[config.mk]
export PLATFORM = ihp-sg13g2
export DESIGN_NAME = alu_cmd_ctrl
export DESIGN_NICKNAME = d
export VERILOG_FILES = /design/src/rtl/alu_cmd_ctrl_pkg.sv /design/src/rtl/alu_res_serializer.sv /design/src/rtl/alu_cmd_ctrl.sv
export SDC_FILE = /design/constraint.sdc
export NUM_CORES = 1
export LEC_CHECK = 0
export ABC_AREA = 1
export ABC_CLOCK_PERIOD_IN_PS = 1100
export BUFFER_PORTS_ARGS = -buffer_cell sg13g2_buf_4
export CAP_MARGIN = 0
export CORE_UTILIZATION = 25
export CTS_CLUSTER_SIZE = 8
export DETAILED_ROUTE_END_ITERATION = 8
export PLACE_DENSITY = 0.48
export SETUP_SLACK_MARGIN = 0.3
export SLEW_MARGIN = 15
export SYNTH_ARGS = -nofsm -noshare
export SYNTH_HDL_FRONTEND = slang
export SYNTH_SLANG_ARGS = --single-unit
[constraint.sdc]
create_clock -name CLK -period 1.1 [get_ports CLK]
set_input_delay 0.055 -clock CLK [delete_from_list [all_inputs] [get_ports CLK]]
set_output_delay 0.055 -clock CLK [all_outputs]
set_load 0.01 [all_outputs]
[src/rtl/alu_cmd_ctrl_pkg.sv]
// alu_cmd_ctrl_pkg: shared state encoding, frame opcodes and ALU function codes
package alu_cmd_ctrl_pkg;
  localparam logic [7:0] CMD_ALU_OPR  = 8'hCC;
  localparam logic [7:0] CMD_ALU_NOPR = 8'hDD;
  typedef enum logic [2:0] {
    S_IDLE, S_GET_A, S_GET_B, S_GET_FUN, S_EXEC, S_WAIT_RES, S_TX_LO, S_TX_HI
  } state_t;
  typedef enum logic [3:0] {
    FN_ADD   = 4'h0, FN_SUB   = 4'h1, FN_MUL   = 4'h2, FN_DIV   = 4'h3,
    FN_AND   = 4'h4, FN_OR    = 4'h5, FN_NAND  = 4'h6, FN_NOR   = 4'h7,
    FN_XOR   = 4'h8, FN_XNOR  = 4'h9, FN_CMPEQ = 4'hA, FN_CMPGT = 4'hB,
    FN_CMPLT = 4'hC, FN_SHR   = 4'hD, FN_SHL   = 4'hE
  } alu_fun_t;
  function automatic logic is_get(input state_t s);
    return s inside {S_GET_A, S_GET_B, S_GET_FUN};
  endfunction
endpackage

[src/rtl/alu_res_serializer.sv]
// alu_res_serializer: holds the ALU result and sends it low byte first over valid/ready
// i_load captures i_res and presents the low byte; o_hs flags each accepted byte.
module alu_res_serializer #(
  parameter int DATA_WIDTH = 8
) (
  input  logic                    CLK,
  input  logic                    RST,
  input  logic                    i_load,
  input  logic [2*DATA_WIDTH-1:0] i_res,
  input  logic                    i_tx_ready,
  output logic [DATA_WIDTH-1:0]   o_tx_data,
  output logic                    o_tx_valid,
  output logic                    o_hs
);
  logic [2*DATA_WIDTH-1:0] r_res;
  logic [DATA_WIDTH-1:0]   r_data;
  logic                    r_valid;
  logic                    r_hi;
  assign o_hs       = r_valid && i_tx_ready;
  assign o_tx_data  = r_data;
  assign o_tx_valid = r_valid;
  always_ff @(posedge CLK or negedge RST) begin
    if (!RST) begin
      r_res   <= '0;
      r_data  <= '0;
      r_valid <= 1'b0;
      r_hi    <= 1'b0;
    end else if (i_load) begin
      r_res   <= i_res;
      r_data  <= i_res[DATA_WIDTH-1:0];
      r_valid <= 1'b1;
      r_hi    <= 1'b0;
    end else if (o_hs) begin
      // first accept switches to the high byte, second accept ends the reply
      r_data  <= r_res[2*DATA_WIDTH-1:DATA_WIDTH];
      r_hi    <= !r_hi;
      r_valid <= !r_hi;
    end
  end
endmodule

[src/rtl/alu_cmd_ctrl.sv]
// alu_cmd_ctrl: parses ALU command frames from RX bytes, drives the ALU, returns the result to TX
// Ports: CLK/RST (async active-low); rx_data/rx_valid byte stream in;
// alu_a/alu_b/alu_fun/alu_en/alu_clk_en to the ALU, alu_out/alu_valid back;
// tx_data/tx_valid/tx_ready reply handshake; busy and frame_err status.
module alu_cmd_ctrl
  import alu_cmd_ctrl_pkg::*;
#(
  parameter int DATA_WIDTH = 8,
  parameter int FUN_WIDTH  = 4,
  parameter int FRAME_TO   = 1024
) (
  input  logic                    CLK,
  input  logic                    RST,
  input  logic [DATA_WIDTH-1:0]   rx_data,
  input  logic                    rx_valid,
  output logic [DATA_WIDTH-1:0]   alu_a,
  output logic [DATA_WIDTH-1:0]   alu_b,
  output logic [FUN_WIDTH-1:0]    alu_fun,
  output logic                    alu_en,
  output logic                    alu_clk_en,
  input  logic [2*DATA_WIDTH-1:0] alu_out,
  input  logic                    alu_valid,
  output logic [DATA_WIDTH-1:0]   tx_data,
  output logic                    tx_valid,
  input  logic                    tx_ready,
  output logic                    busy,
  output logic                    frame_err
);
  localparam int CW = $clog2(FRAME_TO);
  state_t                r_state, w_next;
  logic [DATA_WIDTH-1:0] r_alu_a, r_alu_b, w_a, w_b;
  logic [FUN_WIDTH-1:0]  r_alu_fun, w_fun;
  logic [CW-1:0]         r_cnt, w_cnt;
  logic                  r_alu_en, r_clk_en, r_busy, r_err;
  logic                  w_err, w_load, w_hs;
  always_comb begin
    w_next = r_state;
    w_a    = r_alu_a;
    w_b    = r_alu_b;
    w_fun  = r_alu_fun;
    w_cnt  = '0;
    w_err  = 1'b0;
    w_load = 1'b0;
    case (r_state)
      S_IDLE: if (rx_valid) begin
        w_next = rx_data == DATA_WIDTH'(CMD_ALU_OPR)  ? S_GET_A :
                 rx_data == DATA_WIDTH'(CMD_ALU_NOPR) ? S_GET_FUN : S_IDLE;
        w_err  = w_next == S_IDLE;
      end
      S_GET_A: if (rx_valid) begin
        w_a    = rx_data;
        w_next = S_GET_B;
      end
      S_GET_B: if (rx_valid) begin
        w_b    = rx_data;
        w_next = S_GET_FUN;
      end
      S_GET_FUN: if (rx_valid) begin
        w_fun  = rx_data[FUN_WIDTH-1:0];
        w_next = S_EXEC;
      end
      S_EXEC: begin
        w_next = S_WAIT_RES;
        w_err  = rx_valid;
      end
      S_WAIT_RES: begin
        // ALU latency is one cycle, so a missing result here is a fault
        w_next = alu_valid ? S_TX_LO : S_IDLE;
        w_load = alu_valid;
        w_err  = rx_valid || !alu_valid;
      end
      S_TX_LO: begin
        w_next = w_hs ? S_TX_HI : S_TX_LO;
        w_err  = rx_valid;
      end
      S_TX_HI: begin
        w_next = w_hs ? S_IDLE : S_TX_HI;
        w_err  = rx_valid;
      end
      default: w_next = S_IDLE;
    endcase
    // idle-gap timer only runs while a frame is being collected
    if (is_get(r_state) && !rx_valid) begin
      if (r_cnt == CW'(FRAME_TO - 1)) begin
        w_next = S_IDLE;
        w_err  = 1'b1;
      end else begin
        w_cnt = r_cnt + 1'b1;
      end
    end
  end
  always_ff @(posedge CLK or negedge RST) begin
    if (!RST) begin
      r_state   <= S_IDLE;
      r_alu_a   <= '0;
      r_alu_b   <= '0;
      r_alu_fun <= '0;
      r_cnt     <= '0;
      r_alu_en  <= 1'b0;
      r_clk_en  <= 1'b0;
      r_busy    <= 1'b0;
      r_err     <= 1'b0;
    end else begin
      r_state   <= w_next;
      r_alu_a   <= w_a;
      r_alu_b   <= w_b;
      r_alu_fun <= w_fun;
      r_cnt     <= w_cnt;
      r_alu_en  <= w_next == S_EXEC;
      r_clk_en  <= w_next inside {S_EXEC, S_WAIT_RES};
      r_busy    <= w_next != S_IDLE;
      r_err     <= w_err;
    end
  end
  alu_res_serializer #(.DATA_WIDTH(DATA_WIDTH)) u_ser (
    .CLK       (CLK),
    .RST       (RST),
    .i_load    (w_load),
    .i_res     (alu_out),
    .i_tx_ready(tx_ready),
    .o_tx_data (tx_data),
    .o_tx_valid(tx_valid),
    .o_hs      (w_hs)
  );
  assign alu_a      = r_alu_a;
  assign alu_b      = r_alu_b;
  assign alu_fun    = r_alu_fun;
  assign alu_en     = r_alu_en;
  assign alu_clk_en = r_clk_en;
  assign busy       = r_busy;
  assign frame_err  = r_err;
endmodule
==> impl_metrics.toml, run 1 <==
[die]
fp-row-count = 34
die_w_microns = 166
core_area_sq_um = 16700
io_pins = 62
initial_utilization_pct = 25.5
tap_cells = 0
die_y_microns = 166
dieArea_sq_um = 27400

[flow_run]
max_cap_viol_count = 0

[final_layout]
nets = 423
diodes = 0
final_util_pct = 39.5
area_delta_synth_final_pct = 54.6
drive_gt1_share_pct = 40.6

[logic_synthesis]
netlist.top_cell.by_area = "dfrbpq_1"
ys_top_cells_by_area = "dfrbpq_1, o21ai_1, nor2_1"
synth_nets = 280
avgSynthCellArea_sq_um = 17.0
synth_warnings = 1
ys_seq_elements = 55
ys_types = 21
synth_cells = 251
synth_top_area_share_pct = 63.1
synth_area_sq_um = 4270
yosysSeqAreaShare_pct = 63.1

[worst_setup_path]
max_stage_delay_ps = 200
path_cells = "nand2_2, nor3_2, nand4_1, nor3_2, nand3_1, nand2_1, nand3_1"
crit_family = "simple AND/OR/NAND/NOR gates"
crit_buf_inv = 0
endpoint_kind = "flop"
crit_path_max_fanout = 3
cp.arrival_ps = 1160
slowest_stage = "dfrbpq_1"
start_kind = "flop"
crit_required_ps = 1220
path_class = "reg -> reg"

[grt]
grt_max_degree = 9
grt_usage_pct = 4.61
grt.overflow.total = 0
antenna_found_initial = 0
grt_pass1_vias = 2177
grt_pass1_wl_mm = 14.3

[sta]
tns_ps = 0
drv_fanout = 0
clock_skew_ps = 6.81
timing.final.ws_setup_ps = 62.1
setup_viol = 0
clock.fmax_mhz = 964
slew-limit-headroom_pct = 92.2
fin_crit_ps = 1040
fin_crit_sh_pct = 94.4
worstMarginPinSlew_ps = 196
finalMaxSlewViolations = 0
rsz0062_at_grt = "true"
hold_viol_final = 0

[clock_network]
clk_latency_ps = 230
htree_num_levels = 3
cts_tree = "built"
numCtsBuffers = 9
clkTransAtPathRegs_ps = 60
clk_root_buffer_cell = "buf_4"
clockBufferDepth = 2
clock-sinks = 55

[worst_hold_path]
hold_path_class = "in -> reg"

[placed_design]
preCtsSetupSlack_ps = -12.4
gp_congestion = 0.498
io_buffers = 61
dp_hpwl_mm = 6.94

[routing]
ant_nets = 0
viasPerCell = 5.12
post-route-drc-count = 0
first_iter_violations = 83
wl_per_cell_microns = 23.3
wirelength_mm = 9.31
num_vias = 2044
drtPass1Iterations = 4

[pwr]
ir_drop_mv = 9.77
p_per_area_nw_per_um2 = 562
leakage_uw = 0.680

[run_status]
status = "complete, no violations"
[final timing paths]
kind                                 startpoint                  to  slack, ps  cells past startpoint
worst max-delay path                   r_cnt[1]                busy         60                      7
worst min-delay path                 rx_data[5]            alu_b[5]         20                      3
worst max register to register         r_cnt[1]                busy         60                      7
worst min register to register  u_ser.r_res[10]     u_ser.r_res[10]        290                      2
max in group asynchronous                   RST          r_state[2]        710                      3
min in group asynchronous                   RST  u_ser.o_tx_data[3]        160                      2
[layout make-up]
cell class / instances / area, sq um
Multi-Input combinational cell: 148 / 1480
Fill cell: 1046 / 10100
Inverter: 42 / 252
Clock inverter: 1 / 5.44
Timing Repair Buffer: 138 / 1990
Sequential cell: 55 / 2700
Clock buffer: 15 / 174
[per-layer routing]
metal | share of wire [%] | vias to the layer above | wire length [microns] | GRT usage (%)
Metal4 | 0.13 | 0 | 12 | 0
Metal5 | 0 | - | 0 | 0
Metal1 | - | 1153 | - | -
Metal3 | 40 | 6 | 3690 | 6.73
Metal2 | 60 | 885 | 5600 | 12.4
[cell usage after synthesis, drive strengths merged]
cell and instances:
a21o 1, a21oi 16, a22oi 10, buf 6, dfrbpq 55, inv 42
nand2 32, nand2b 1, nand3 5, nand3b 2, nand4 4, nor2 36
nor2b 1, nor3 11, o21ai 29
[metrics by stage]
| step | hold WS, ps | instance area [sq um] | power [uW] | cells |
|---|---|---|---|---|
| 3_3_place_gp | 233 | 5390 | 2910 | 339 |
| 2_1_floorplan | 152 | 4360 | 2770 | 251 |
| 6_report | 21.5 | 6600 | 3710 | 399 |
| 4_1_cts | 1.22 | 6170 | 3730 | 387 |
| 3_5_place_dp | 230 | 5390 | 2910 | 339 |
| 5_1_grt | 4.62 | 6600 | 3820 | 399 |
[cells in the final DEF (no fill, tap or decap), types with 10 or more instances in the layout]
cell           instances
buf_4                 72
dfrbpq_1              52
buf_1                 37
inv_1                 36
o21ai_1               29
nand2_1               21
nor2_2                18
nor2_1                18
buf_2                 15
buf_8                 13
nand2_2               11
dlygate4sd3_1         11
nor3_2                10
a22oi_1               10
[tightest hold or removal path, delay by kind of cell]
kind,cells,cell delay (ps)
AO/OA/AOI/OAI,1,60
buffers and inverters,2,110
[sequential cells by signal, indices dropped and copies added (netlist names)]
name,cells
alu_a,8
alu_b,8
alu_clk_en,1
alu_en,1
alu_fun,4
busy,1
frame_err,1
r_cnt,10
r_state,3
u_ser.o_tx_data,8
u_ser.o_tx_valid,1
u_ser.r_hi,1
u_ser.r_res,8
[report_power, final]
group | internal [uW] | switching [uW]
clock | 366 | 438
combinational | 117 | 82.6
sequential | 2690 | 13.6
total | 3170 | 535
[logic make-up (layout without fill, tap and decap cells)]
| family | count (synthesis) | after routing | share of synthesized area [%] |
|---|---|---|---|
| buffers and inverters | 48 | 196 | 6.68 |
| AND/OR/NAND/NOR | 92 | 92 | 17.8 |
| AO/OA/AOI/OAI | 56 | 56 | 12.4 |
| flip-flops | 55 | 55 | 63.1 |
[what timing repair did]
action                     in CTS  in global routing
setup endpoints to repair      53                 54
resized for setup              48                 41
setup buffers                  24                  9
pin swaps                      13                 10
hold endpoints to repair        9                  3
hold buffers                    8                  3
(Power assumes the default switching activity.)
==> inputs of run 2 (changes only) <==
- BUFFER_PORTS_ARGS: -buffer_cell sg13g2_buf_4 -> -buffer_cell sg13g2_buf_2
==> impl_metrics.toml, run 2 (synthesized netlist as in run 1, its figures left out) <==
[worst_setup_path]
crit_path_max_fanout = 2
slowest_stage = "dfrbpq_1"
startpoint = "r_cnt[2]"
r2r_start = "r_cnt[2]"
path_cells = "inv_1, nor3_2, nand4_1, buf_1, buf_2, buf_8, nor2_2, buf_2, nor3_2"
crit_required_ps = 1220
crit_end = "r_cnt[7]"
r2r_cells = 9
path_class = "reg -> reg"
max_stage_delay_ps = 190
endpoint_kind = "flop"
start_kind = "flop"
r2r-end = "r_cnt[7]"
cp.arrival_ps = 1190
rrSetupSlack_ps = 40

[sta]
drv_fanout = 0
fin_crit_ps = 1060
setup_viol = 0
whs_ps = 24.7
rsz0062_at_grt = "true"
slew-limit-headroom_pct = 91.3
fin_crit_sh_pct = 96.6
hold_viol_final = 0
finalMaxSlewViolations = 0
worstMarginPinSlew_ps = 219
clock.fmax_mhz = 941
clock_skew_ps = 6.03

[clock_network]
numCtsBuffers = 9
htree_num_levels = 3
clockBufferDepth = 2
clkTransAtPathRegs_ps = 50
cts_tree = "built"
clk_root_buffer_cell = "buf_4"
clk_latency_ps = 230
clock-sinks = 55

[worst_hold_path]
hold_path_depth = 3
hold_path_class = "in -> reg"

[die]
initial_utilization_pct = 25.5
fp-row-count = 34
io_pins = 62
die_w_microns = 166
tap_cells = 0
dieArea_sq_um = 27400
core_area_sq_um = 16700
die_y_microns = 166

[run_status]
status = "complete, no violations"

[final_layout]
drive_gt1_share_pct = 44.7
seqCellArea_sq_um = 2710
largest_register_ff_count = 10
layout_commonest_cell = "buf_2"
regMostFlops = "r_cnt"
num-fill-cells = 1087
final_cell_mix = "buf_2, dfrbpq_1, buf_1"
multiInputGateArea_sq_um = 1530
nets = 423
diodes = 0
area_delta_synth_final_pct = 48.1

[flow_run]
max_cap_viol_count = 0

[pwr]
ir_drop_mv = 5.50
finalPower_uw = 3650
p_per_area_nw_per_um2 = 578
leakage_uw = 0.687

[routing]
wirelength_mm = 9.13
drtPass1Iterations = 4
ant_nets = 0
first_iter_violations = 54
viasPerCell = 5.14
post-route-drc-count = 0
wl_per_cell_microns = 22.9
num_vias = 2044

[grt]
grt_usage_pct = 4.61
grt_pass1_wl_mm = 14.4
antenna_found_initial = 0
grt_pass1_vias = 2207
grt_max_degree = 9
grt.overflow.total = 0

[placed_design]
gp_congestion = 0.499
io_buffers = 61
dp_hpwl_mm = 6.80
-- run 2: how the worst min path moves through the flow --
stage	start	to
after floorplan	RST	alu_a[0]
after global placement	alu_out[14]	u_ser.r_res[14]
after detailed placement	alu_out[8]	u_ser.r_res[8]
after CTS	rx_data[4]	alu_a[4]
after global routing	alu_out[6]	u_ser.o_tx_data[6]
final	alu_out[3]	u_ser.o_tx_data[3]
-- run 2: final cells by class --
type	count	area share [%]
Multi-Input combinational cell	148	24.1
Inverter	42	4.48
Sequential cell	55	42.8
Timing Repair Buffer	138	25.8
Clock inverter	1	0.0861
Clock buffer	14	2.64
-- run 2: worst max-delay path: cells and delay by family, from the launching register on --
family        cells  cell delay, ps
flops             1             190
buf+inv           5             410
simple gates      4             360
-- run 2: metrics by stage --
step	util, %	instance area, sq um	TNS [ps]	setup slack (ps)	instances
2_1_floorplan	-	4360	0	59.9	251
3_3_place_gp	30.1	5030	0	78.0	335
3_5_place_dp	30.1	5030	0	33.2	335
4_1_cts	35.3	5900	0	45.4	389
5_1_grt	37.8	6320	-319	-96.3	398
6_report	37.8	6320	0	37.3	398
-- run 2: report_power, final --
part | internal, uW | total (uW) | switching, uW
sequential | 2690 | 2700 | 13.1
clock | 356 | 783 | 427
combinational | 86.1 | 168 | 81.7
-- run 2: routing by layer --
layer	routed length, microns	global-route usage (%)	vias to the layer above
Metal5	0	0	-
Metal4	84	0	0
Metal3	3700	6.99	16
Metal2	5340	12.0	875
Metal1	-	-	1153
-- run 2: what timing repair did --
item | in CTS | in global routing
hold endpoints to repair | 11 | 1
hold buffers | 10 | 1
resized for setup | 56 | 55
setup buffers | 29 | 8
endpoints found under the setup margin | 55 | 55
pin swaps | 13 | 10
==> inputs of run 3 (changes only) <==
- HOLD_SLACK_MARGIN: not set -> 0.1
==> impl_metrics.toml, run 3 (synthesized netlist as in run 1, its figures left out) <==
[run_status]
status = "complete, no violations"

[final_layout]
final_util_pct = 39.3
area_delta_synth_final_pct = 53.8
nets = 438
drive_gt1_share_pct = 43.1
regMostFlops = "r_cnt"
design_area_sq_um = 6560
largest_register_ff_count = 10
final_cell_mix = "buf_2, dfrbpq_1, buf_1"
diodes = 0
layout_commonest_cell = "buf_2"

[sta]
worstMarginPinSlew_ps = 218
finalMaxSlewViolations = 0
setup_viol = 0
drv_fanout = 0
clock_skew_ps = 5.21
hold_viol_final = 0
whs_ps = 142
fin_crit_sh_pct = 96.8
fin_crit_ps = 1060
clock.fmax_mhz = 939
timing.final.ws_setup_ps = 35.4
slew-limit-headroom_pct = 91.3
rsz0062_at_grt = "true"

[grt]
grt_pass1_vias = 2282
grt.overflow.total = 0
grt_usage_pct = 4.72
antenna_found_initial = 0
grt_max_degree = 9
grt_pass1_wl_mm = 14.8

[placed_design]
place_area_sq_um = 5030
dp_hpwl_mm = 6.80
gp_congestion = 0.499
preCtsSetupSlack_ps = 33.2
io_buffers = 61

[die]
initial_utilization_pct = 25.5
dieArea_sq_um = 27400
io_pins = 62
tap_cells = 0
die_w_microns = 166
die_y_microns = 166
fp-row-count = 34
core_area_sq_um = 16700

[worst_setup_path]
cp.arrival_ps = 1190
crit_required_ps = 1220
slowest_stage = "dfrbpq_1"
start_kind = "flop"
path_cells = "inv_1, nor3_2, nand4_1, buf_1, buf_2, buf_8, nor2_2, buf_2, nor3_2"
endpoint_kind = "flop"
crit_path_max_fanout = 2
max_stage_delay_ps = 190
path_class = "reg -> reg"

[pwr]
finalPower_uw = 3690
ir_drop_mv = 5.06
p_clk_share_pct = 21.3
internal-power_uw = 3160
p_switching_uw = 528
leakage_uw = 0.678
p_comb_share_pct = 5.5
p_seq_share_pct = 73.3
switching_share_pct = 14.3
p_per_area_nw_per_um2 = 562

[clock_network]
clk_latency_ps = 230
clkTransAtPathRegs_ps = 50
clock-sinks = 55
numCtsBuffers = 9
cts_tree = "built"
htree_num_levels = 3
clk_root_buffer_cell = "buf_4"
clockBufferDepth = 2

[routing]
wl_per_cell_microns = 22.8
drtPass1Iterations = 4
wirelength_mm = 9.40
first_iter_violations = 75
viasPerCell = 5.12
post-route-drc-count = 0
num_vias = 2116
ant_nets = 0

[flow_run]
max_cap_viol_count = 0

[worst_hold_path]
hold_path_class = "in -> async"
[run 3: through the flow]
step                std cells  TNS, ps
CTS                       405        0
floorplan                 251        0
global placement          335        0
detailed placement        335        0
finish                    413        0
global route              413     -319
[run 3: power by group through the flow]
| stage | combinational (uW) | sequential [uW] | clock (uW) |
|---|---|---|---|
| after floorplan | 27.2 | 2740 | 0 |
| after global placement | 136 | 2740 | 0 |
| after detailed placement | 136 | 2740 | 0 |
| after CTS | 194 | 2700 | 824 |
| after global routing | 222 | 2700 | 898 |
| final | 201 | 2700 | 785 |
[run 3: area by class of cell]
type	instances	area (sq um)
Inverter	42	283
Fill cell	1072	10200
Timing Repair Buffer	153	1880
Multi-Input combinational cell	148	1530
Clock buffer	14	167
Clock inverter	1	5.44
Sequential cell	55	2710
[run 3: final timing paths]
check / to / slack [ps] / depth (start not counted) / start
setup / recovery: r_cnt[7] / 40 / 9 / r_cnt[2]
hold / removal: alu_b[5] / 140 / 2 / RST
hold reg to reg: u_ser.r_res[10] / 290 / 2 / u_ser.r_res[10]
min in group CLK: u_ser.r_hi / 140 / 4 / tx_ready
setup reg to reg: r_cnt[7] / 40 / 9 / r_cnt[2]
max in group asynchronous: alu_fun[0] / 630 / 2 / RST
[run 3: layer usage]
metal	global-route usage [%]	share of wire [%]	routed length, microns	vias to the layer above
Metal5	0	0	0	-
Metal4	0	0.87	82	0
Metal3	7.10	41	3820	14
Metal2	12.4	58	5500	920
Metal1	-	-	-	1182
[run 3: timing repair]
item | 4_1_cts | 5_1_grt
endpoints found under the setup margin | 55 | 55
hold endpoints to repair | 39 | 0
gates resized for setup | 56 | 55
setup buffers | 29 | 8
hold buffers | 26 | 0
pin swaps | 13 | 7
[run 3: worst max-delay path, delay by kind of cell (launching register included)]
family	cells	cell delay (ps)
DFF	1	190
buffers and inverters	5	410
and+or+nand+nor	4	360
